[src/rtl/alu_pipe.sv]
// alu_pipe: two-stage pipelined ALU with valid/ready handshake on both sides,
// an internal accumulator and a saturating signed-overflow event counter.
//
// Ports:
//   clk, rst                 clock, synchronous active-high reset
//   in_valid/in_ready        operand beat handshake (a, b, op, oe)
//   out_valid/out_ready      result beat handshake
//   y                        result, forced to 0 when the beat's oe=0
//   carry/overflow/parity/zero   result flags (computed on ungated result)
//   greater/is_eq/less       unsigned compare of the beat's a vs b
//   acc                      current accumulator value
//   ovf_count                saturating count of delivered beats with overflow=1
module alu_pipe #(
  parameter int unsigned WIDTH = 8,
  parameter int unsigned CNT_W = 8
) (
  input  logic             clk,
  input  logic             rst,
  input  logic             in_valid,
  output logic             in_ready,
  input  logic [WIDTH-1:0] a,
  input  logic [WIDTH-1:0] b,
  input  logic [2:0]       op,
  input  logic             oe,
  output logic             out_valid,
  input  logic             out_ready,
  output logic [WIDTH-1:0] y,
  output logic             carry,
  output logic             overflow,
  output logic             parity,
  output logic             zero,
  output logic             greater,
  output logic             is_eq,
  output logic             less,
  output logic [WIDTH-1:0] acc,
  output logic [CNT_W-1:0] ovf_count
);

  localparam int unsigned MSB = WIDTH - 1;

  typedef enum logic [2:0] {
    OP_ADD = 3'b000,
    OP_SUB = 3'b001,
    OP_AND = 3'b010,
    OP_OR  = 3'b011,
    OP_XOR = 3'b100,
    OP_SHL = 3'b101,
    OP_ACC = 3'b110,
    OP_CLR = 3'b111
  } op_e;

  // Stage 1 operand registers
  logic             s1_valid;
  logic [WIDTH-1:0] s1_a;
  logic [WIDTH-1:0] s1_b;
  op_e              s1_op;
  logic             s1_oe;

  // Holds in_ready low for the first cycle after reset is released
  logic             rdy_q;

  logic             s2_adv;
  logic             s1_adv;
  logic             s1_load;

  // Stage 1 combinational results
  logic [WIDTH:0]   ext;
  logic [WIDTH-1:0] r;
  logic             r_carry;
  logic             r_ovf;
  logic [WIDTH-1:0] acc_nxt;

  assign s2_adv   = !out_valid || out_ready;
  assign s1_adv   = s2_adv;
  assign in_ready = rdy_q && !rst && (!s1_valid || s1_adv);
  assign s1_load  = in_valid && in_ready;

  // Result, carry, overflow and accumulator next value from the S1 beat
  always_comb begin
    ext     = '0;
    r       = '0;
    r_carry = 1'b0;
    r_ovf   = 1'b0;
    acc_nxt = acc;
    unique case (s1_op)
      OP_ADD: begin
        ext     = {1'b0, s1_a} + {1'b0, s1_b};
        r       = ext[MSB:0];
        r_carry = ext[WIDTH];
        r_ovf   = (s1_a[MSB] == s1_b[MSB]) && (r[MSB] != s1_a[MSB]);
      end
      OP_SUB: begin
        // Bit WIDTH of the extended difference is the borrow (a < b)
        ext     = {1'b0, s1_a} - {1'b0, s1_b};
        r       = ext[MSB:0];
        r_carry = ext[WIDTH];
        r_ovf   = (s1_a[MSB] != s1_b[MSB]) && (r[MSB] != s1_a[MSB]);
      end
      OP_AND: r = s1_a & s1_b;
      OP_OR:  r = s1_a | s1_b;
      OP_XOR: r = s1_a ^ s1_b;
      OP_SHL: begin
        r       = s1_a << 1;
        r_carry = s1_a[MSB];
      end
      OP_ACC: begin
        ext     = {1'b0, acc} + {1'b0, s1_a};
        r       = ext[MSB:0];
        r_carry = ext[WIDTH];
        r_ovf   = (acc[MSB] == s1_a[MSB]) && (r[MSB] != acc[MSB]);
        acc_nxt = r;
      end
      OP_CLR: acc_nxt = '0;
      default: ;
    endcase
  end

  // Stage 1 register and reset-release flag
  always_ff @(posedge clk) begin
    if (rst) begin
      s1_valid <= 1'b0;
      s1_a     <= '0;
      s1_b     <= '0;
      s1_op    <= OP_ADD;
      s1_oe    <= 1'b0;
      rdy_q    <= 1'b0;
    end else begin
      rdy_q <= 1'b1;
      if (s1_load) begin
        s1_valid <= 1'b1;
        s1_a     <= a;
        s1_b     <= b;
        s1_op    <= op_e'(op);
        s1_oe    <= oe;
      end else if (s1_adv) begin
        s1_valid <= 1'b0;
      end
    end
  end

  // Stage 2 output register and accumulator; only moves when S2 may advance
  always_ff @(posedge clk) begin
    if (rst) begin
      out_valid <= 1'b0;
      y         <= '0;
      carry     <= 1'b0;
      overflow  <= 1'b0;
      parity    <= 1'b0;
      zero      <= 1'b0;
      greater   <= 1'b0;
      is_eq     <= 1'b0;
      less      <= 1'b0;
      acc       <= '0;
    end else if (s2_adv) begin
      out_valid <= s1_valid;
      if (s1_valid) begin
        y        <= s1_oe ? r : '0;
        carry    <= r_carry;
        overflow <= r_ovf;
        parity   <= ^r;
        zero     <= (r == '0);
        greater  <= (s1_a > s1_b);
        is_eq    <= (s1_a == s1_b);
        less     <= (s1_a < s1_b);
        acc      <= acc_nxt;
      end
    end
  end

  // Overflow event counter, counted at delivery and saturating at all-ones
  always_ff @(posedge clk) begin
    if (rst) begin
      ovf_count <= '0;
    end else if (out_valid && out_ready && overflow && (ovf_count != '1)) begin
      ovf_count <= ovf_count + CNT_W'(1);
    end
  end

endmodule
[config.mk]
export PLATFORM = ihp-sg13g2
export DESIGN_NAME = alu_pipe
export DESIGN_NICKNAME = d
export VERILOG_FILES = /design/src/rtl/alu_pipe.sv
export SDC_FILE = /design/constraint.sdc
export NUM_CORES = 1
export LEC_CHECK = 0
export ABC_AREA = 1
export ABC_CLOCK_PERIOD_IN_PS = 2000
export BUFFER_PORTS_ARGS = -buffer_cell sg13g2_buf_2
export CORE_UTILIZATION = 30
export CTS_CLUSTER_SIZE = 7
export DETAILED_ROUTE_END_ITERATION = 10
export PLACE_DENSITY_LB_ADDON = 0.25
export RECOVER_POWER = 50
export REMOVE_ABC_BUFFERS = 1
export SLEW_MARGIN = 20
export SYNTH_ARGS = -nofsm -noshare
export SYNTH_HDL_FRONTEND = slang
export SYNTH_SLANG_ARGS = --single-unit
[constraint.sdc]
create_clock -name clk -period 2 [get_ports clk]
set_input_delay 0.1 -clock clk [delete_from_list [all_inputs] [get_ports clk]]
set_output_delay 0.1 -clock clk [all_outputs]
set_load 0.05 [all_outputs]
[ihp-sg13g2_excerpts/config.mk]
# Excerpt of ihp-sg13g2/config.mk
# A value set with ?= is a default, which the design's own settings replace.
export DONT_USE_CELLS += \
sg13g2_lgcp_1 \
sg13g2_sighold \
sg13g2_slgcp_1 \
sg13g2_dfrbp_2
export MIN_ROUTING_LAYER    ?= Metal2
export MAX_ROUTING_LAYER    ?= Metal5
[ihp-sg13g2_excerpts/tech.lef]
# Excerpt of ihp-sg13g2/lef/sg13g2_tech.lef
LAYER Metal2
  TYPE ROUTING ;
  DIRECTION VERTICAL ;
  PITCH 0.48 ;
  WIDTH 0.20 ;
END Metal2
LAYER Metal3
  TYPE ROUTING ;
  DIRECTION HORIZONTAL ;
  PITCH 0.42 ;
  WIDTH 0.20 ;
END Metal3
LAYER Metal4
  TYPE ROUTING ;
  DIRECTION VERTICAL ;
  PITCH 0.48 ;
  WIDTH 0.20 ;
END Metal4
LAYER Metal5
  TYPE ROUTING ;
  DIRECTION HORIZONTAL ;
  PITCH 0.42 ;
  WIDTH 0.20 ;
END Metal5
# Excerpt of ihp-sg13g2/lef/sg13g2_stdcell.lef
SITE CoreSite
  CLASS CORE ;
  SIZE 0.48 BY 3.78 ;
END CoreSite
[ihp-sg13g2_excerpts/setRC.tcl]
# Excerpt of ihp-sg13g2/setRC.tcl
# Resistance in kohm and capacitance in pF, per um of wire. Final timing uses extracted values instead.
set_layer_rc -layer Metal2 -resistance 2.53519E-03 -capacitance 1.69121E-04
set_layer_rc -layer Metal3 -resistance 1.54329E-03 -capacitance 1.82832E-04
set_layer_rc -layer Metal4 -resistance 6.31424E-04 -capacitance 1.66454E-04
set_layer_rc -layer Metal5 -resistance 6.84051E-04 -capacitance 8.57431E-05
set_wire_rc -signal -resistance 2.07259E-03 -capacitance 1.73072E-04
set_wire_rc -clock -resistance 2.48603E-03 -capacitance 1.44812E-04
[ihp-sg13g2_excerpts/cells.lib]
/* An excerpt, not the whole library; the values are those that the flow read. It holds, for a
   selection of cell families, the type with the most total area after synthesis of the first run.
   Some cells of the worst setup path after synthesis of the first run are included. Some of that
   path's arcs have their delay table, in full. Other cells, attributes and tables are omitted. */
/* ihp-sg13g2/lib/sg13g2_stdcell_typ_1p20V_25C.lib */
library (sg13g2_stdcell_typ_1p20V_25C) {
  delay_model : table_lookup;
  capacitive_load_unit (1,pf);
  leakage_power_unit : "1pW";
  time_unit : "1ns";
  voltage_unit : "1V";
  nom_temperature : 25;
  nom_voltage : 1.2;
  operating_conditions (sg13g2_stdcell_typ_1p20V_25C) {
    process : 1;
    temperature : 25;
    voltage : 1.2;
  }
  lu_table_template (TIMING_DELAY_7x7ds1) {
    variable_1 : input_net_transition;
    variable_2 : total_output_net_capacitance;
  }
  cell (sg13g2_a21oi_1) {
    area : 9.072;
    cell_leakage_power : 114.477;
    pin (Y) {
      direction : "output";
      function : "!((A1*A2)+B1)";
    }
    pin (A1) {
      direction : "input";
      capacitance : 0.00301392;
    }
    pin (A2) {
      direction : "input";
      capacitance : 0.00304949;
    }
    pin (B1) {
      direction : "input";
      capacitance : 0.00287829;
    }
  }
  cell (sg13g2_dfrbpq_1) {
    area : 48.9888;
    cell_leakage_power : 510.516;
    pin (Q) {
      direction : "output";
      function : "IQ";
      timing () {
        related_pin : "CLK";
        timing_sense : non_unate;
        timing_type : rising_edge;
        cell_rise (TIMING_DELAY_7x7ds1) {
          index_1 ("0.0186, 0.0966, 0.174, 0.3294, 0.6408, 1.263, 2.5074");
          index_2 ("0.001, 0.0234, 0.039, 0.0648, 0.108, 0.18, 0.3");
          values ( \
            "0.156312, 0.221556, 0.264872, 0.336742, 0.456284, 0.655461, 0.98727", \
            "0.193883, 0.259702, 0.303134, 0.374646, 0.494267, 0.693571, 1.02603", \
            "0.219552, 0.28525, 0.328671, 0.400172, 0.519756, 0.718981, 1.05283", \
            "0.258003, 0.323679, 0.367198, 0.438686, 0.558207, 0.75734, 1.0894", \
            "0.313349, 0.378983, 0.422406, 0.494019, 0.613563, 0.812697, 1.14462", \
            "0.389671, 0.455303, 0.498808, 0.570266, 0.689911, 0.889149, 1.22102", \
            "0.492522, 0.55849, 0.601935, 0.673454, 0.793027, 0.992345, 1.32417" \
          );
        }
      }
    }
    pin (CLK) {
      direction : "input";
      capacitance : 0.00276968;
    }
    pin (D) {
      direction : "input";
      capacitance : 0.00141962;
    }
    pin (RESET_B) {
      direction : "input";
      capacitance : 0.00508666;
    }
    ff (IQ,IQN) {
      clear : "RESET_B'";
      clocked_on : "CLK";
      next_state : "D";
    }
  }
  cell (sg13g2_inv_1) {
    area : 5.4432;
    cell_leakage_power : 63.0032;
    pin (Y) {
      direction : "output";
      function : "!(A)";
    }
    pin (A) {
      direction : "input";
      capacitance : 0.00286745;
    }
  }
  cell (sg13g2_nand2_1) {
    area : 7.2576;
    cell_leakage_power : 81.2456;
    pin (Y) {
      direction : "output";
      function : "!(A*B)";
    }
    pin (A) {
      direction : "input";
      capacitance : 0.00288593;
    }
    pin (B) {
      direction : "input";
      capacitance : 0.00297812;
    }
  }
  cell (sg13g2_nor2_2) {
    area : 10.8864;
    pin (Y) {
      direction : "output";
      function : "!(A+B)";
      timing () {
        related_pin : "A";
        timing_sense : negative_unate;
        timing_type : combinational;
        cell_rise (TIMING_DELAY_7x7ds1) {
          index_1 ("0.0186, 0.0966, 0.174, 0.3294, 0.6408, 1.263, 2.5074");
          index_2 ("0.001, 0.0234, 0.039, 0.0648, 0.108, 0.18, 0.3");
          values ( \
            "0.0393946, 0.106203, 0.15156, 0.226241, 0.351065, 0.55913, 0.905332", \
            "0.0627281, 0.136898, 0.183051, 0.258155, 0.383367, 0.591488, 0.938075", \
            "0.0745904, 0.16073, 0.209575, 0.286174, 0.411712, 0.620061, 0.966714", \
            "0.0886413, 0.198483, 0.254663, 0.338018, 0.468399, 0.678387, 1.02547", \
            "0.103554, 0.253653, 0.325128, 0.424193, 0.570256, 0.792368, 1.14477", \
            "0.12346, 0.326083, 0.422011, 0.551189, 0.728166, 0.984079, 1.36435", \
            "0.151259, 0.4223, 0.551574, 0.725507, 0.961217, 1.27751, 1.72753" \
          );
        }
      }
    }
    pin (A) {
      direction : "input";
      capacitance : 0.00580332;
    }
    pin (B) {
      direction : "input";
      capacitance : 0.00560432;
    }
  }
  cell (sg13g2_o21ai_1) {
    area : 9.072;
    cell_leakage_power : 126.64;
    pin (Y) {
      direction : "output";
      function : "!((A1+A2)*B1)";
    }
    pin (A1) {
      direction : "input";
      capacitance : 0.00337155;
    }
    pin (A2) {
      direction : "input";
      capacitance : 0.0033406;
    }
    pin (B1) {
      direction : "input";
      capacitance : 0.00320963;
    }
  }
}
### Yosys cells after proc, flatten, opt, wreduce, memory -nomap -nowiden

Index checks and enable logic that the tools add are counted.

* add/subtract/negate cells: 4
* order comparisons: 2
* equal/unequal tests: 15
* multiplexer cells: 8
* bitwise logic cells: 3
* reduce and logical (&&, ||, !) cells: 21

Operators with widths (count)
* $pmux 8 s7: 1
* $add 8x8->9: 2
* $pmux 8 s2: 1
* $eq 3x3->1 const B: 4
* $logic_and 1x1->1: 9
* $sub 8x8->9: 1
* $add 8x1->8 const B: 1
* $and 8x8->8: 1
* $eq 8x8->1: 1
* $gt 8x8->1: 1
* $logic_not 8->1: 1
* $lt 8x8->1: 1
* $mux 8: 1
* $ne 8x8->1 const B: 1
* $or 8x8->8: 1
* $reduce_xor 8->1: 1
* $xor 8x8->8: 1
* $eq 3x2->1 const B: 2
* $ne 1x1->1: 4
* $pmux 1 s4: 1
* $reduce_bool 2->1: 2
* $eq 3x1->1 const B: 1
* $logic_not 1->1: 3
* $logic_not 3->1: 1
* 6 further kinds: 10

* bits in registers: 54
* input bits: 24
* output and inout bits: 33

### Longest topological paths before layout

Gate-level depths: netlist of the first run.

* depth in word-level cells: 6
* gate-level depth with buffers: 24
* depth with buffers taken out: 23

### Least setup slack after synthesis of the first run

OpenSTA, ideal clock, no wires.

* path kind: reg2reg
* start point: register acc[0]
* end point: register parity
* setup time: 0.124 ns
* arrival: 1.484 ns
* required time: 1.876 ns
* slack: 0.393 ns
* cell stages (with the launch flop): 20
* path buffers: 0
* period minus slack after synthesis: 1.607 ns
* cell sequence: dfrbpq_1 > nand2_2 > inv_2 > a21oi_2 > a21oi_2 > nand2_2 > nand3_1 > nand3_1 > nand2_2 > nand2_2 > nand2_2 > nand2_2 > nand2_1 > nand2_1 > nor2_2 > nand3_1 > nand2_1 > nand2_1 > nand2_2 > a21oi_2

* longest elaborated chain between the ends: 3

Ends and longest elaborated chain
* start, declared: RTL line 35 `output logic [WIDTH-1:0] acc,`
* start signal, assigned: RTL line 165 `acc <= acc_nxt;`
* $add 8x8->9: RTL line 107 `ext = {1'b0, acc} + {1'b0, s1_a};`
* $pmux 8 s7: RTL line 85 `unique case (s1_op)`
* $reduce_xor 8->1: RTL line 160 `parity <= ^r;`
* end signal, assigned: RTL line 160
* end, declared: RTL line 30 `output logic parity,`

No other way between the ends.
A chain may end at the register's enable or synchronous reset.

### Worst setup path after layout of the first run

* start point: register s1_op[0]
* end point: register parity

* longest elaborated chain between the ends: 3
* elaborated cells between the ends (all ways): 9
* those cells by class: eq/ne: 6; mux: 1; reduce/logical: 2

Ends and longest elaborated chain
* start, declared: RTL line 56 `op_e s1_op;`
* start signal, assigned: RTL line 133 `s1_op <= op_e'(op);`
* $eq 3x3->1, or another cell as far along
* $pmux 8 s7 *: RTL line 85
* $reduce_xor 8->1 *: RTL line 160

Mark *: on every way between the ends. The rest lies on a longest branch, timed or not.

### Use of the excerpt's cells after synthesis of the first run

Cells by type
* dfrbpq_1: count 54, area of all instances 2645.4 um2
* nand2_1: count 95, area of all instances 689.5 um2
* a21oi_1: count 51, area of all instances 462.7 um2
* o21ai_1: count 38, area of all instances 344.7 um2
* inv_1: count 59, area of all instances 321.1 um2
* nor2_2: count 3, area of all instances 32.7 um2
* other types (28): count 214, area of all instances 2237.0 um2
* total: count 514, area of all instances 6733.1 um2

### Slew, load and delay along the worst setup path after synthesis of the first run

OpenSTA, ideal clock, no wires.

* path kind: reg2reg
* clock arrival at the launching flip-flop: 0.0000 ns

Arc by arc
* dfrbpq_1: pins CLK->Q, transitions rise->rise, input transition 0.0000 ns, load capacitance 0.0643 pF, arc delay 0.3262 ns, output arrival 0.3262 ns
* nand2_2: pins B->Y, transitions rise->fall, input transition 0.2669 ns, load capacitance 0.0056 pF, arc delay 0.0959 ns, output arrival 0.4221 ns
* inv_2: pins A->Y, transitions fall->rise, input transition 0.0578 ns, load capacitance 0.0114 pF, arc delay 0.0440 ns, output arrival 0.4660 ns
* a21oi_2: pins A1->Y, transitions rise->fall, input transition 0.0374 ns, load capacitance 0.0121 pF, arc delay 0.0672 ns, output arrival 0.5332 ns
* a21oi_2: pins A1->Y, transitions fall->rise, input transition 0.0570 ns, load capacitance 0.0109 pF, arc delay 0.0850 ns, output arrival 0.6182 ns
* nand2_2: pins A->Y, transitions rise->fall, input transition 0.0781 ns, load capacitance 0.0057 pF, arc delay 0.0556 ns, output arrival 0.6738 ns
* nand3_1: pins A->Y, transitions fall->rise, input transition 0.0426 ns, load capacitance 0.0088 pF, arc delay 0.0570 ns, output arrival 0.7309 ns
* nand3_1: pins A->Y, transitions rise->fall, input transition 0.0643 ns, load capacitance 0.0084 pF, arc delay 0.1061 ns, output arrival 0.8370 ns
* nand2_2: pins A->Y, transitions fall->rise, input transition 0.0986 ns, load capacitance 0.0086 pF, arc delay 0.0543 ns, output arrival 0.8913 ns
* nand2_2: pins A->Y, transitions rise->fall, input transition 0.0429 ns, load capacitance 0.0116 pF, arc delay 0.0591 ns, output arrival 0.9504 ns
* nand2_2: pins A->Y, transitions fall->rise, input transition 0.0504 ns, load capacitance 0.0057 pF, arc delay 0.0358 ns, output arrival 0.9862 ns
* nand2_2: pins A->Y, transitions rise->fall, input transition 0.0279 ns, load capacitance 0.0057 pF, arc delay 0.0408 ns, output arrival 1.0270 ns
* nand2_1: pins A->Y, transitions fall->rise, input transition 0.0324 ns, load capacitance 0.0029 pF, arc delay 0.0323 ns, output arrival 1.0593 ns
* nand2_1: pins A->Y, transitions rise->fall, input transition 0.0329 ns, load capacitance 0.0058 pF, arc delay 0.0554 ns, output arrival 1.1147 ns
* nor2_2: pins A->Y, transitions fall->rise, input transition 0.0548 ns, load capacitance 0.0086 pF, arc delay 0.0741 ns, output arrival 1.1888 ns
* nand3_1: pins A->Y, transitions rise->fall, input transition 0.0591 ns, load capacitance 0.0080 pF, arc delay 0.1014 ns, output arrival 1.2902 ns
* nand2_1: pins B->Y, transitions fall->rise, input transition 0.0946 ns, load capacitance 0.0029 pF, arc delay 0.0585 ns, output arrival 1.3488 ns
* nand2_1: pins A->Y, transitions rise->fall, input transition 0.0409 ns, load capacitance 0.0055 pF, arc delay 0.0566 ns, output arrival 1.4054 ns
* nand2_2: pins A->Y, transitions fall->rise, input transition 0.0472 ns, load capacitance 0.0058 pF, arc delay 0.0350 ns, output arrival 1.4404 ns
* a21oi_2: pins A1->Y, transitions rise->fall, input transition 0.0358 ns, load capacitance 0.0014 pF, arc delay 0.0431 ns, output arrival 1.4835 ns

* arrival: 1.4835 ns
* required time: 1.8764 ns
* slack: 0.3929 ns

==> summary by stage, run 1 <==
Critical path
The maximum fanout encountered on the critical timing path is 8. The logic depth of the worst register-to-register path is 14. The worst register-to-register path has a setup slack of ~230 ps. STA puts the critical path data required time at 2050 ps. For this run, the slowest stage of the critical path takes about 280 ps.

In this run the critical register-to-register path is captured at parity. The type of element launching the critical path is a flip-flop. In this design, the largest share of critical-path delay is due to simple AND/OR/NAND/NOR gates.

The data arrival time of the critical path is 1820 ps. The kind of end point of the critical path is a flip-flop. The critical path goes through nor2_1 -> nand2_1 -> inv_1 -> a221oi_1 -> nand3_1 -> xor2_1 -> inv_1 -> nand3_1 -> nand2_1 -> nand3_1 -> nand2_2 -> nand3_1 -> nand2_2 -> a21oi_2. The startpoint identified for the worst register-to-register timing path is s1_op[0]. The cell repeated most along the worst path is sg13g2_nand3_1. Among all stages on the critical path, the largest delay is contributed by sg13g2_dfrbpq_1.

The worst setup path is of the reg -> reg kind. The critical path contains buffers and inverters numbering 2 combined.

Job
Max-cap violations in this run came to 0.

Timing
The number of endpoints with negative hold slack in the final report is 0. The final clock skew is 3.37 ps. Setup repair after global routing left no endpoint under its margin. The portion of the clock cycle consumed by the worst path in the final layout is 88.5%. Headroom to the max-slew limit came out at 85.4%. After layout, the minimum clock period comes to 1770 ps. The worst-margin pin slew is 365 ps. The max-slew violation count is 0.

The max-fanout violation count is 0. The count of endpoints failing setup in the final report is 0. The maximum achievable frequency is 565 MHz.

The accumulated negative setup slack is 0 ps.

Clock network
Clock tree synthesis selected as its root buffer the cell sg13g2_buf_8. The H-tree generated during clock tree synthesis spans 3 levels. The clock passes through at most 2 buffers.

In this run, post-CTS hold repair placed 0 buffers. Clock-pin slew was measured on the worst setup and hold paths at 30 ps. For this design, the sink count on the clock tree is 54.

The latest clock arrival within the worst-skew pair is 180 ps. Buffers inserted during clock tree synthesis total 9. TritonCTS built the clock tree.

Synthesis
After synthesis, the cell types taking the most area are sg13g2_dfrbpq_1 39%, sg13g2_nand2_1 10%, sg13g2_a21oi_1 6.9%, sg13g2_nand3_1 6.5%, sg13g2_nand2_2 5.3%. The synthesized netlist occupies a cell area of 0.00673 mm². The flip-flop and latch count after synthesis is 54. Of the post-synthesis cell area, the dominant cell type holds 39.3%. The number of distinct library cell variants in the gate-level netlist after synthesis is 34. Ranked by instance count, the synthesized netlist is headed by 95 x sg13g2_nand2_1, 59 x sg13g2_inv_1, 54 x sg13g2_dfrbpq_1, 51 x sg13g2_a21oi_1, 48 x sg13g2_nand3_1. The most used flip-flop cell after synthesis is sg13g2_dfrbpq_1.

The portion of the post-synthesis area used by sequential elements is 39.3%. Averaged over all synthesized cells, the footprint is between 10 and 15 µm². The number of warnings printed during yosys synthesis is 1. Synthesis produced a netlist whose cell count is 514. The most frequent cell after synthesis is sg13g2_nand2_1. The largest total area in the synthesized netlist belongs to sg13g2_dfrbpq_1.

Hold path
The path with the worst hold slack has its endpoint at s1_a[5]. The startpoint of the lowest-slack hold path is a[5]. The worst hold path passes through 3 cells.

The path class of the tightest hold or removal check is in -> reg.

Global routing
Entering global routing, the biggest net connects 9 pins. The initial antenna violation count is 0. The total global routing track utilization is around 5.6%. The number of global-route vias before repair is 3507.

After global routing the overflow that remains totals 0. The first global-routing pass estimated between 20 and 25 mm of wire.

Drt
The first routing iteration left 150 violations. The final routed wire length divided by cell count is about 22 µm. The remaining design rule violation count is 0. The first-pass iteration count of the detailed router is 5. The via count of the routed design is 3465. The final antenna-violating net count is 0. After detailed routing, the total wire length is 13.7 mm. The detail-routed via count per cell is 5.50.

Finish
The final layout contains ~650 nets. The synthesis-to-layout area growth is 12.9%. Once layout is complete, the cells apart from fillers number 630.

In the final layout, the share of cells above drive strength 1 is 13.2%. 0 antenna diodes ended up in the layout.

Placement
The number of instances in the placed design is 619. Input and output buffers added on the ports amount to 56. After legalization and detailed placement, the total HPWL measured roughly 12 mm.

The final estimated routing congestion in global placement is 0.465.

Floorplan
For this configuration, the core starts out at a cell density of 30.6%. The x dimension of the die is 185 µm. After floorplanning, the core was sized to cover ~0.022 mm².

The die outline area is between 0.03 and 0.04 mm². In this run the core area contains 39 standard-cell rows. The die is 185 µm tall. 57 I/O pins were placed. The flow inserted 0 tap cells.

Pwr
The static leakage is a little over 900 nW. The worst-case IR drop observed on VDD is 0.00637 V. For this design the ratio of total power to cell area is 320 mW/mm².

Status
The flow ran to the end, and the final reports show no timing, DRC or antenna violations.
[worst max path at each step]
stage,to,startpoint,slack [ps],depth (start not counted)
floorplan,s1_a[0],rst,220,5
global placement,zero,s1_a[1],200,17
detailed placement,zero,s1_a[1],210,17
CTS,zero,s1_a[1],200,17
global route,parity,s1_a[2],3,16
finish,parity,s1_op[0],230,14
[cells by family (layout without fill, tap and decap cells)]
logic type	after synthesis	count (layout)	synth area share [%]
AO/OA/AOI/OAI	103	103	14.8
AND/OR/NAND/NOR	251	251	31.9
XOR/XNOR	14	14	3.02
flip-flops	54	54	39.3
buffers and inverters	91	154	10.9
other	1	54	0.108
[tightest hold or removal path, stage by stage]
cell,delay [ps]
sg13g2_buf_2,60
sg13g2_inv_1,30
sg13g2_o21ai_1,50
[cells in the final DEF (no fill, tap or decap), drive strengths merged, types with 5 or more instances in the layout]
master | synthesis | layout
nand3 | 48 | 48
tiehi | 1 | 54
nor2b | 10 | 10
xnor2 | 8 | 8
inv | 66 | 68
buf | 24 | 86
dfrbpq | 54 | 54
nand2 | 128 | 128
a21oi | 55 | 55
nand2b | 6 | 6
nor2 | 39 | 39
nor3 | 11 | 11
o21ai | 38 | 38
xor2 | 6 | 6
a221oi | 5 | 5
[through the flow]
stage,hold slack (ps),util (%),instance area [µm²],setup slack [ps],power (mW)
global route,89.8,34.6,7600,3.00,2.53
CTS,82.4,34.8,7660,196,2.46
finish,94.9,34.6,7600,230,2.43
floorplan,153,-,6780,223,1.76
detailed placement,279,33.8,7440,208,1.86
global placement,280,33.8,7440,199,1.85
[repair_timing]
item | 4_1_cts | 5_1_grt
endpoints found under the setup margin | 0 | 2
hold endpoints to repair | 0 | 0
gates resized for setup | 0 | 1
setup buffers | 0 | 0
[final cells by class]
| type | count | area [µm²] |
|---|---|---|
| clock buffer | 9 | 212 |
| clock inverter | 2 | 10.9 |
| fill | 1506 | 14400 |
| inverter | 66 | 397 |
| multi-input combinational | 368 | 3350 |
| sequential | 54 | 2650 |
| tie | 54 | 392 |
| timing repair buffer | 77 | 599 |
[flip-flops by register name (all words and copies together), names as in the netlist, 3 cells and up]
name,cells
s1_op,3
s1_a,8
ovf_count,8
s1_b,8
y,8
acc,8
[metal layers]
layer | vias to the layer above | track usage, % | routed length, µm
Metal5 | - | 0 | 0
Metal4 | 0 | 0.250 | 568
Metal3 | 72 | 8.90 | 6150
Metal2 | 1505 | 13.6 | 6950
Metal1 | 1888 | - | -
[report_power, final]
part | switching, mW | total (mW) | internal, mW
combinational | 0.211 | 0.319 | 0.108
clock | 0.259 | 0.594 | 0.334
sequential | 0.0225 | 1.52 | 1.50
No activity file was read; power rests on OpenSTA's default activity.
==> run 2, diff against run 1 <==
==> constraint.sdc (replaced) <==
create_clock -name clk -period 2 [get_ports clk]
set_input_delay 0.4 -clock clk [delete_from_list [all_inputs] [get_ports clk]]
set_output_delay 0.4 -clock clk [all_outputs]
set_load 0.05 [all_outputs]
==> run 2 against run 1 <==
Effect of this change: non-clock buffer count grew 4; clock skew grew 1.2 ps; register-to-register slack is essentially flat; setup slack lost 13 ps; largest cell class unchanged.
==> summary by stage, run 2 (synthesis gave the netlist of run 1 again) <==
Pwr
The worst ir drop on vdd is 0.00558 V (was 0.00637 V). The static leakage came to 919 nW (was 916 nW). The power density of the placed cells is 320 mW/mm² (about the same).

Finish
Most used cells in the layout excluding fill and tap cells: 95 x sg13g2_nand2_1, 63 x sg13g2_inv_1, 57 x sg13g2_buf_1 (was 95 x sg13g2_nand2_1, 61 x sg13g2_inv_1, 55 x sg13g2_buf_1). The synthesis-to-layout area growth is 13.3% (was 12.9%). The fraction of final layout cells sized beyond drive strength 1 was 12.9% (was 13.2%). The antenna diode count is 0 (unchanged). The net count reported at finish is 658 (was 654). The most common cell after layout, fill and taps aside was sg13g2_nand2_1 (unchanged).

Clock network
The number of setup buffers added after CTS is 0 (unchanged). The total clock buffers created by CTS is 9 (unchanged). The clock tree from TritonCTS is built (unchanged). The clock root buffer is sg13g2_buf_8 (unchanged). The number of buffers on the longest clock path came to 2 (unchanged).

The deepest level of the CTS H-tree was 3 (unchanged). The total of cells resized after clock tree synthesis is 0 (unchanged). The number of sinks handled by clock tree synthesis came to 54 (unchanged). The total of hold buffers inserted after clock tree synthesis was 0 (unchanged). The clock transition at the registers of the reported paths is 30 ps (about the same).

The latest clock arrival within the worst-skew pair is 180 ps (about the same).

Global routing
The initial antenna violation count came to 0 (unchanged). The remaining global-route overflow is 0 (unchanged). The pin count of the biggest net entering global routing is 9 (unchanged). The number of global-route vias before repair came to 3451 (was 3507). The total global routing track utilization is 5.64% (was 5.55%).

The first-pass GRT wire length is 21.9 mm (was 21.8 mm).

Timing
The count of endpoints failing setup in the final report was 0 (unchanged). The minimum clock period is 1780 ps (was 1770 ps). The max-fanout violation count is 0 (unchanged).

The portion of the clock cycle consumed by the worst path in the final layout is 89.1% (was 88.5%). The final worst setup slack is 217 ps (was 230 ps). The worst-margin pin slew is 324 ps (was 365 ps). The final clock skew is 4.55 ps (was 3.37 ps). The max-slew violation count is 0 (unchanged). The maximum achievable frequency is 561 MHz (was 565 MHz). Unrepaired setup endpoints after global routing: no (unchanged). The normalized max-slew margin is 87.1% (was 85.4%).

The accumulated negative setup slack is 0 ps (unchanged). The number of endpoints with negative hold slack in the final report is 0 (unchanged).

Floorplan
The count of boundary I/O pins is 57 (unchanged). The number of standard-cell rows in the floorplan came to 39 (unchanged). The x dimension of the die is 185 µm (unchanged). The initial cell density of the core was 30.6% (unchanged). The die extent in y is 185 µm (unchanged).

The die outline area is 0.0342 mm² (unchanged). The area of the core is 0.0220 mm² (unchanged). The number of tap cells added at floorplan came to 0 (unchanged).

Critical path
The critical-path cell with the highest stage delay is sg13g2_dfrbpq_1 (unchanged). The class of the most critical setup path is reg -> reg (unchanged). The cell repeated most along the worst path is sg13g2_nand2_2 (was sg13g2_nand3_1). The maximum fanout encountered on the critical timing path was 6 (was 8).

The biggest cell delay along the critical path is 310 ps (was 280 ps). Crit path cell chain: nand2_2 -> nand2_2 -> nand2_2 -> nand2_2 -> nand2_2 -> nand2_2 -> nand2_2 -> nand2_2 -> nand2_2 -> nand2_2 -> nand2_2 -> nor2b_1 -> nor2_2 -> nand3_1 -> nor4_1 -> nand2b_1 -> a21oi_1 (was nor2_1 -> nand2_1 -> inv_1 -> a221oi_1 -> nand3_1 -> xor2_1 -> inv_1 -> nand3_1 -> nand2_1 -> nand3_1 -> nand2_2 -> nand3_1 -> nand2_2 -> a21oi_2). The critical path required time is 2050 ps (about the same). The type of element launching the critical path is a flip-flop (unchanged).

The sum of buffers and inverters on the critical path was 0 (was 2). The data arrival time of the critical path was 1840 ps (was 1820 ps). The family with the most delay on the worst path is simple AND/OR/NAND/NOR gates (unchanged).

The kind of end point of the critical path is a flip-flop (unchanged).

Hold path
The path type of the worst min-delay path is reg -> reg (was in -> reg).

Drt
The via count of the routed design is 3441 (was 3465). The final routed wire length divided by cell count came to 21.7 µm (about the same). The number of DRC markers in iteration 0 is 191 (was 150). The remaining design rule violation count is 0 (unchanged). The first-pass iteration count of the detailed router came to 4 (was 5). The detail-routed via count per cell was 5.43 (was 5.50). The final antenna-violating net count is 0 (unchanged). The total wire length after detailed routing is 13.7 mm (about the same).

Placement
The final estimated routing congestion in global placement came to 0.465 (about the same). The pre-CTS setup slack is 187 ps (was 208 ps). The detailed-placement wirelength estimate came to 11.5 mm (was 11.6 mm). The number of buffers added on ports is 56 (unchanged).

Job
The max-cap violation count is 0 (unchanged).

Status
Run status: finished clean (unchanged).
## run 2: stage by stage
stage | hold slack, ps | utilization, % | cell area [µm²] | cells | total power, mW
floorplan | 270 | - | 6780 | 542 | 1.76
global placement | 282 | 34.0 | 7470 | 623 | 1.85
detailed placement | 288 | 34.0 | 7470 | 623 | 1.86
CTS | 298 | 35.0 | 7700 | 634 | 2.47
global route | 308 | 34.7 | 7630 | 634 | 2.55
finish | 294 | 34.7 | 7630 | 634 | 2.44
## run 2: power by group
part / internal, mW / total, mW / switching (mW)
registers: 1.50 / 1.52 / 0.0223
clock network: 0.334 / 0.599 / 0.264
logic: 0.109 / 0.319 / 0.210
total: 1.94 / 2.44 / 0.496
## run 2: area by class of cell
| type | count | area [µm²] |
|---|---|---|
| clock buffers | 9 | 212 |
| tie cells | 54 | 392 |
| flip-flops and latches | 54 | 2650 |
| multi-input cells | 368 | 3350 |
| clock inverters | 2 | 10.9 |
| repair buffers | 81 | 631 |
| fillers | 1496 | 14400 |
| inverters | 66 | 390 |
## run 2: worst min-delay path: cells and delay by family, from the launching register on
kind | cells | cell delay, ps
simple gates | 1 | 40
compound gates | 1 | 40
flops | 1 | 180
## run 2: final timing paths
kind / to / slack [ps] / start / depth (start not counted)
hold / removal: s1_oe / 290 / s1_oe / 2
hold reg to reg: s1_oe / 290 / s1_oe / 2
setup / recovery: zero / 220 / s1_a[1] / 17
setup reg to reg: zero / 220 / s1_a[1] / 17
## run 2: layer usage
layer   global-route usage, %  up-vias  wire length (µm)
Metal1                      -     1888                 -
Metal2                   14.0     1479              7120
Metal3                   9.04       71              6150
Metal4                      0        3               446
Metal5                      0        -                12
==> run 3, diff against run 2 <==
--- a/config.mk
+++ b/config.mk
@@ -7,10 +7,10 @@
 export LEC_CHECK = 0
 export ABC_AREA = 1
 export ABC_CLOCK_PERIOD_IN_PS = 2000
-export BUFFER_PORTS_ARGS = -buffer_cell sg13g2_buf_2
 export CORE_UTILIZATION = 30
 export CTS_CLUSTER_SIZE = 7
 export DETAILED_ROUTE_END_ITERATION = 10
+export DONT_BUFFER_PORTS = 1
 export PLACE_DENSITY_LB_ADDON = 0.25
 export RECOVER_POWER = 50
 export REMOVE_ABC_BUFFERS = 1
==> run 3 against run 2 <==
Effect of this change: sequential power hardly changed; critical path depth shrank 1; non-clock buffer count decreased by 54; register-to-register slack about the same; flip-flop and latch count unchanged; largest power group unchanged; largest cell class unchanged; first-iteration DRC count down 16%; clock power barely moved; critical endpoint is now parity; wire length rose by 0.33%.
==> summary by stage, run 3 (synthesis gave the netlist of run 1 again) <==
Status
Run status: finished clean (unchanged).

Timing
The worst-margin pin slew was 421 ps (was 324 ps). The minimum clock period is 1790 ps (was 1780 ps). The maximum achievable frequency is 560 MHz (was 561 MHz). The normalized max-slew margin is 83.2% (was 87.1%). The max-slew violation count is 0 (unchanged). The final clock skew is 3.89 ps (was 4.55 ps). The number of endpoints with negative hold slack in the final report is 0 (unchanged). The count of endpoints failing setup in the final report was 0 (unchanged). The max-fanout violation count is 0 (unchanged). Unrepaired setup endpoints after global routing: no (unchanged). The portion of the clock cycle consumed by the worst path in the final layout is 89.3% (was 89.1%).

Finish
The utilization after layout is 32.7% (was 34.7%). Most used cells in the layout excluding fill and tap cells: 95 x sg13g2_nand2_1, 61 x sg13g2_inv_1, 54 x sg13g2_dfrbpq_1, 54 x sg13g2_tiehi, 51 x sg13g2_a21oi_1 (was 95 x sg13g2_nand2_1, 63 x sg13g2_inv_1, 57 x sg13g2_buf_1). The net count reported at finish is 604 (was 658). The synthesis-to-layout area growth is 6.87% (was 13.3%). The post-route cell area is 0.00720 mm² (was 0.00763 mm²). The most common cell after layout, fill and taps aside was sg13g2_nand2_1 (unchanged). The antenna diode count is 0 (unchanged). The fraction of final layout cells sized beyond drive strength 1 is 10.2% (was 12.9%).

Critical path
The data arrival time of the critical path is 1840 ps (about the same). The kind of end point of the critical path was a flip-flop (unchanged). The first element of the critical path is s1_a[2] (was s1_a[1]).

The source of the worst register-to-register timing path is s1_a[2] (was s1_a[1]). The end of the worst register-to-register path is parity (was zero). The critical path required time was 2060 ps (was 2050 ps). The type of element launching the critical path is a flip-flop (unchanged). The class of the most critical setup path was reg -> reg (unchanged). The maximum fanout encountered on the critical timing path came to 7 (was 6). The register-to-register path setup slack came to 210 ps (was 220 ps). The logic depth of the worst register-to-register path is 16 (was 17).

Floorplan
The initial cell density of the core was 30.6% (unchanged). The area of the core is 0.0220 mm² (unchanged). The x dimension of the die is 185 µm (unchanged).

The die extent in y is 185 µm (unchanged). The count of boundary I/O pins is 57 (unchanged). The die outline area is 0.0342 mm² (unchanged). The number of tap cells added at floorplan was 0 (unchanged). The number of standard-cell rows in the floorplan is 39 (unchanged).

Pwr
The part of the power in combinational logic is 11.6% (was 13.1%). The switching power of the nets is 0.489 mW (was 0.496 mW). The static leakage came to 937 nW (was 919 nW). The switching share of power is 20.2% (was 20.3%). The final total power came to 2.42 mW (was 2.44 mW). The sequential fraction of design power is 63.6% (was 62.4%). The internal power of the cells is 1.93 mW (was 1.94 mW).

The share of total power in the clock network is 24.8% (was 24.6%). The worst ir drop on vdd is 0.00725 V (was 0.00558 V). The power density of the placed cells is 336 mW/mm² (was 320 mW/mm²).

Clock network
The deepest level of the CTS H-tree is 3 (unchanged). The clock root buffer is sg13g2_buf_8 (unchanged). The number of buffers on the longest clock path was 2 (unchanged). The clock transition at the registers of the reported paths is 30 ps (about the same). The number of setup buffers added after CTS was 0 (unchanged). The total of cells resized after clock tree synthesis is 0 (unchanged). The total of hold buffers inserted after clock tree synthesis is 0 (unchanged).

The number of sinks handled by clock tree synthesis is 54 (unchanged). The total clock buffers created by CTS came to 9 (unchanged). The clock tree from TritonCTS is built (unchanged). The latest clock arrival within the worst-skew pair is 180 ps (about the same).

Global routing
The total global routing track utilization is 5.64% (unchanged). The number of global-route vias before repair came to 3279 (was 3451). The remaining global-route overflow is 0 (unchanged). The initial antenna violation count is 0 (unchanged).

The pin count of the biggest net entering global routing came to 29 (was 9). The first-pass GRT wire length came to 21.6 mm (was 21.9 mm).

Drt
The final antenna-violating net count was 0 (unchanged). The number of DRC markers in iteration 0 is 160 (was 191). The wire length on Metal2 is 7.10 mm (was 7.12 mm). The Metal4 wirelength from detailed routing is 604 µm (was 446 µm). The total wire length after detailed routing is 13.8 mm (was 13.7 mm). The remaining design rule violation count is 0 (unchanged). The detail-routed via count per cell is 5.65 (was 5.43). The first-pass iteration count of the detailed router is 4 (unchanged). The via count of the routed design came to 3278 (was 3441). The final routed wire length divided by cell count is 23.8 µm (was 21.7 µm).

The Metal3 wire length came to 6.08 mm (was 6.15 mm).

Hold path
The cell depth of the worst min-delay path is 1 (was 2). The terminating pin of the worst hold path is acc[3] (was s1_oe). The path type of the worst min-delay path is in -> reg (was reg -> reg).

The startpoint of the lowest-slack hold path is rst (was s1_oe).

Placement
The detailed-placement wirelength estimate is 11.5 mm (about the same). The placed cell area is 0.00698 mm² (was 0.00747 mm²). The final estimated routing congestion in global placement is 0.465 (about the same). The number of buffers added on ports is 0 (was 56).

Job
The max-cap violation count came to 0 (unchanged).
-- run 3: cell count changes in the layout (fill, tap and decap cells not counted) --
| cell | change |
|---|---|
| sg13g2_buf_2 | -24 |
| sg13g2_buf_1 | -30 |
| sg13g2_inv_1 | -2 |
| sg13g2_inv_2 | +1 |
| sg13g2_nor2_2 | -1 |
| sg13g2_inv_4 | +1 |
| sg13g2_nor2_1 | +1 |
-- run 3: layout make-up --
class / instances / area [µm²]
tie: 54 / 392
timing repair buffer: 27 / 196
clock inverter: 2 / 10.9
fill: 1525 / 14800
inverter: 66 / 397
clock buffer: 9 / 212
multi-input combinational: 368 / 3340
sequential: 54 / 2650
-- run 3: how the worst max path moves through the flow --
stage / to / depth (start not counted) / slack (ps)
finish: parity / 16 / 210
global route: parity / 16 / 50
CTS: parity / 16 / 230
detailed placement: parity / 16 / 240
global placement: parity / 14 / 250
floorplan: s1_a[0] / 5 / -80
-- run 3: per-layer routing --
metal / vias up / share of wire (%) / global-route usage, %
Metal3: 70 / 44 / 8.85
Metal5: - / 0 / 0
Metal4: 0 / 4.4 / 0.0527
Metal2: 1421 / 51 / 14.2
Metal1: 1787 / - / -
-- run 3: per-stage QoR --
| step | setup slack [ps] | hold slack (ps) | std cells | TNS (ps) |
|---|---|---|---|---|
| after global routing | 45.2 | 266 | 580 | 0 |
| final | 213 | 274 | 580 | 0 |
| after CTS | 232 | 273 | 580 | 0 |
| after floorplan | -77.3 | 270 | 542 | -1230 |
| after detailed placement | 241 | 286 | 569 | 0 |
| after global placement | 253 | 285 | 569 | 0 |
-- run 3: power by group through the flow --
stage	Sequential, mW	Clock (mW)	Combinational (mW)
5_1_grt	1.54	0.665	0.318
2_1_floorplan	1.54	0	0.219
6_report	1.54	0.600	0.280
3_3_place_gp	1.55	0	0.276
4_1_cts	1.54	0.628	0.280
3_5_place_dp	1.55	0	0.280
-- run 3: worst max-delay path: stages, from the launching register on --
cell and delay, ps:
sg13g2_dfrbpq_1 280, sg13g2_nor2_1 90, sg13g2_inv_1 70, sg13g2_nand2_1 130, sg13g2_inv_1 100, sg13g2_nand3_1 100
sg13g2_nand3_1 60, sg13g2_nand3_1 200, sg13g2_nand3b_1 180, sg13g2_nand3_1 60, sg13g2_nand2_1 70, sg13g2_inv_1 50
sg13g2_nand2_2 50, sg13g2_nand2_2 40, sg13g2_nand3_1 100, sg13g2_nand2_2 50, sg13g2_a21oi_2 50
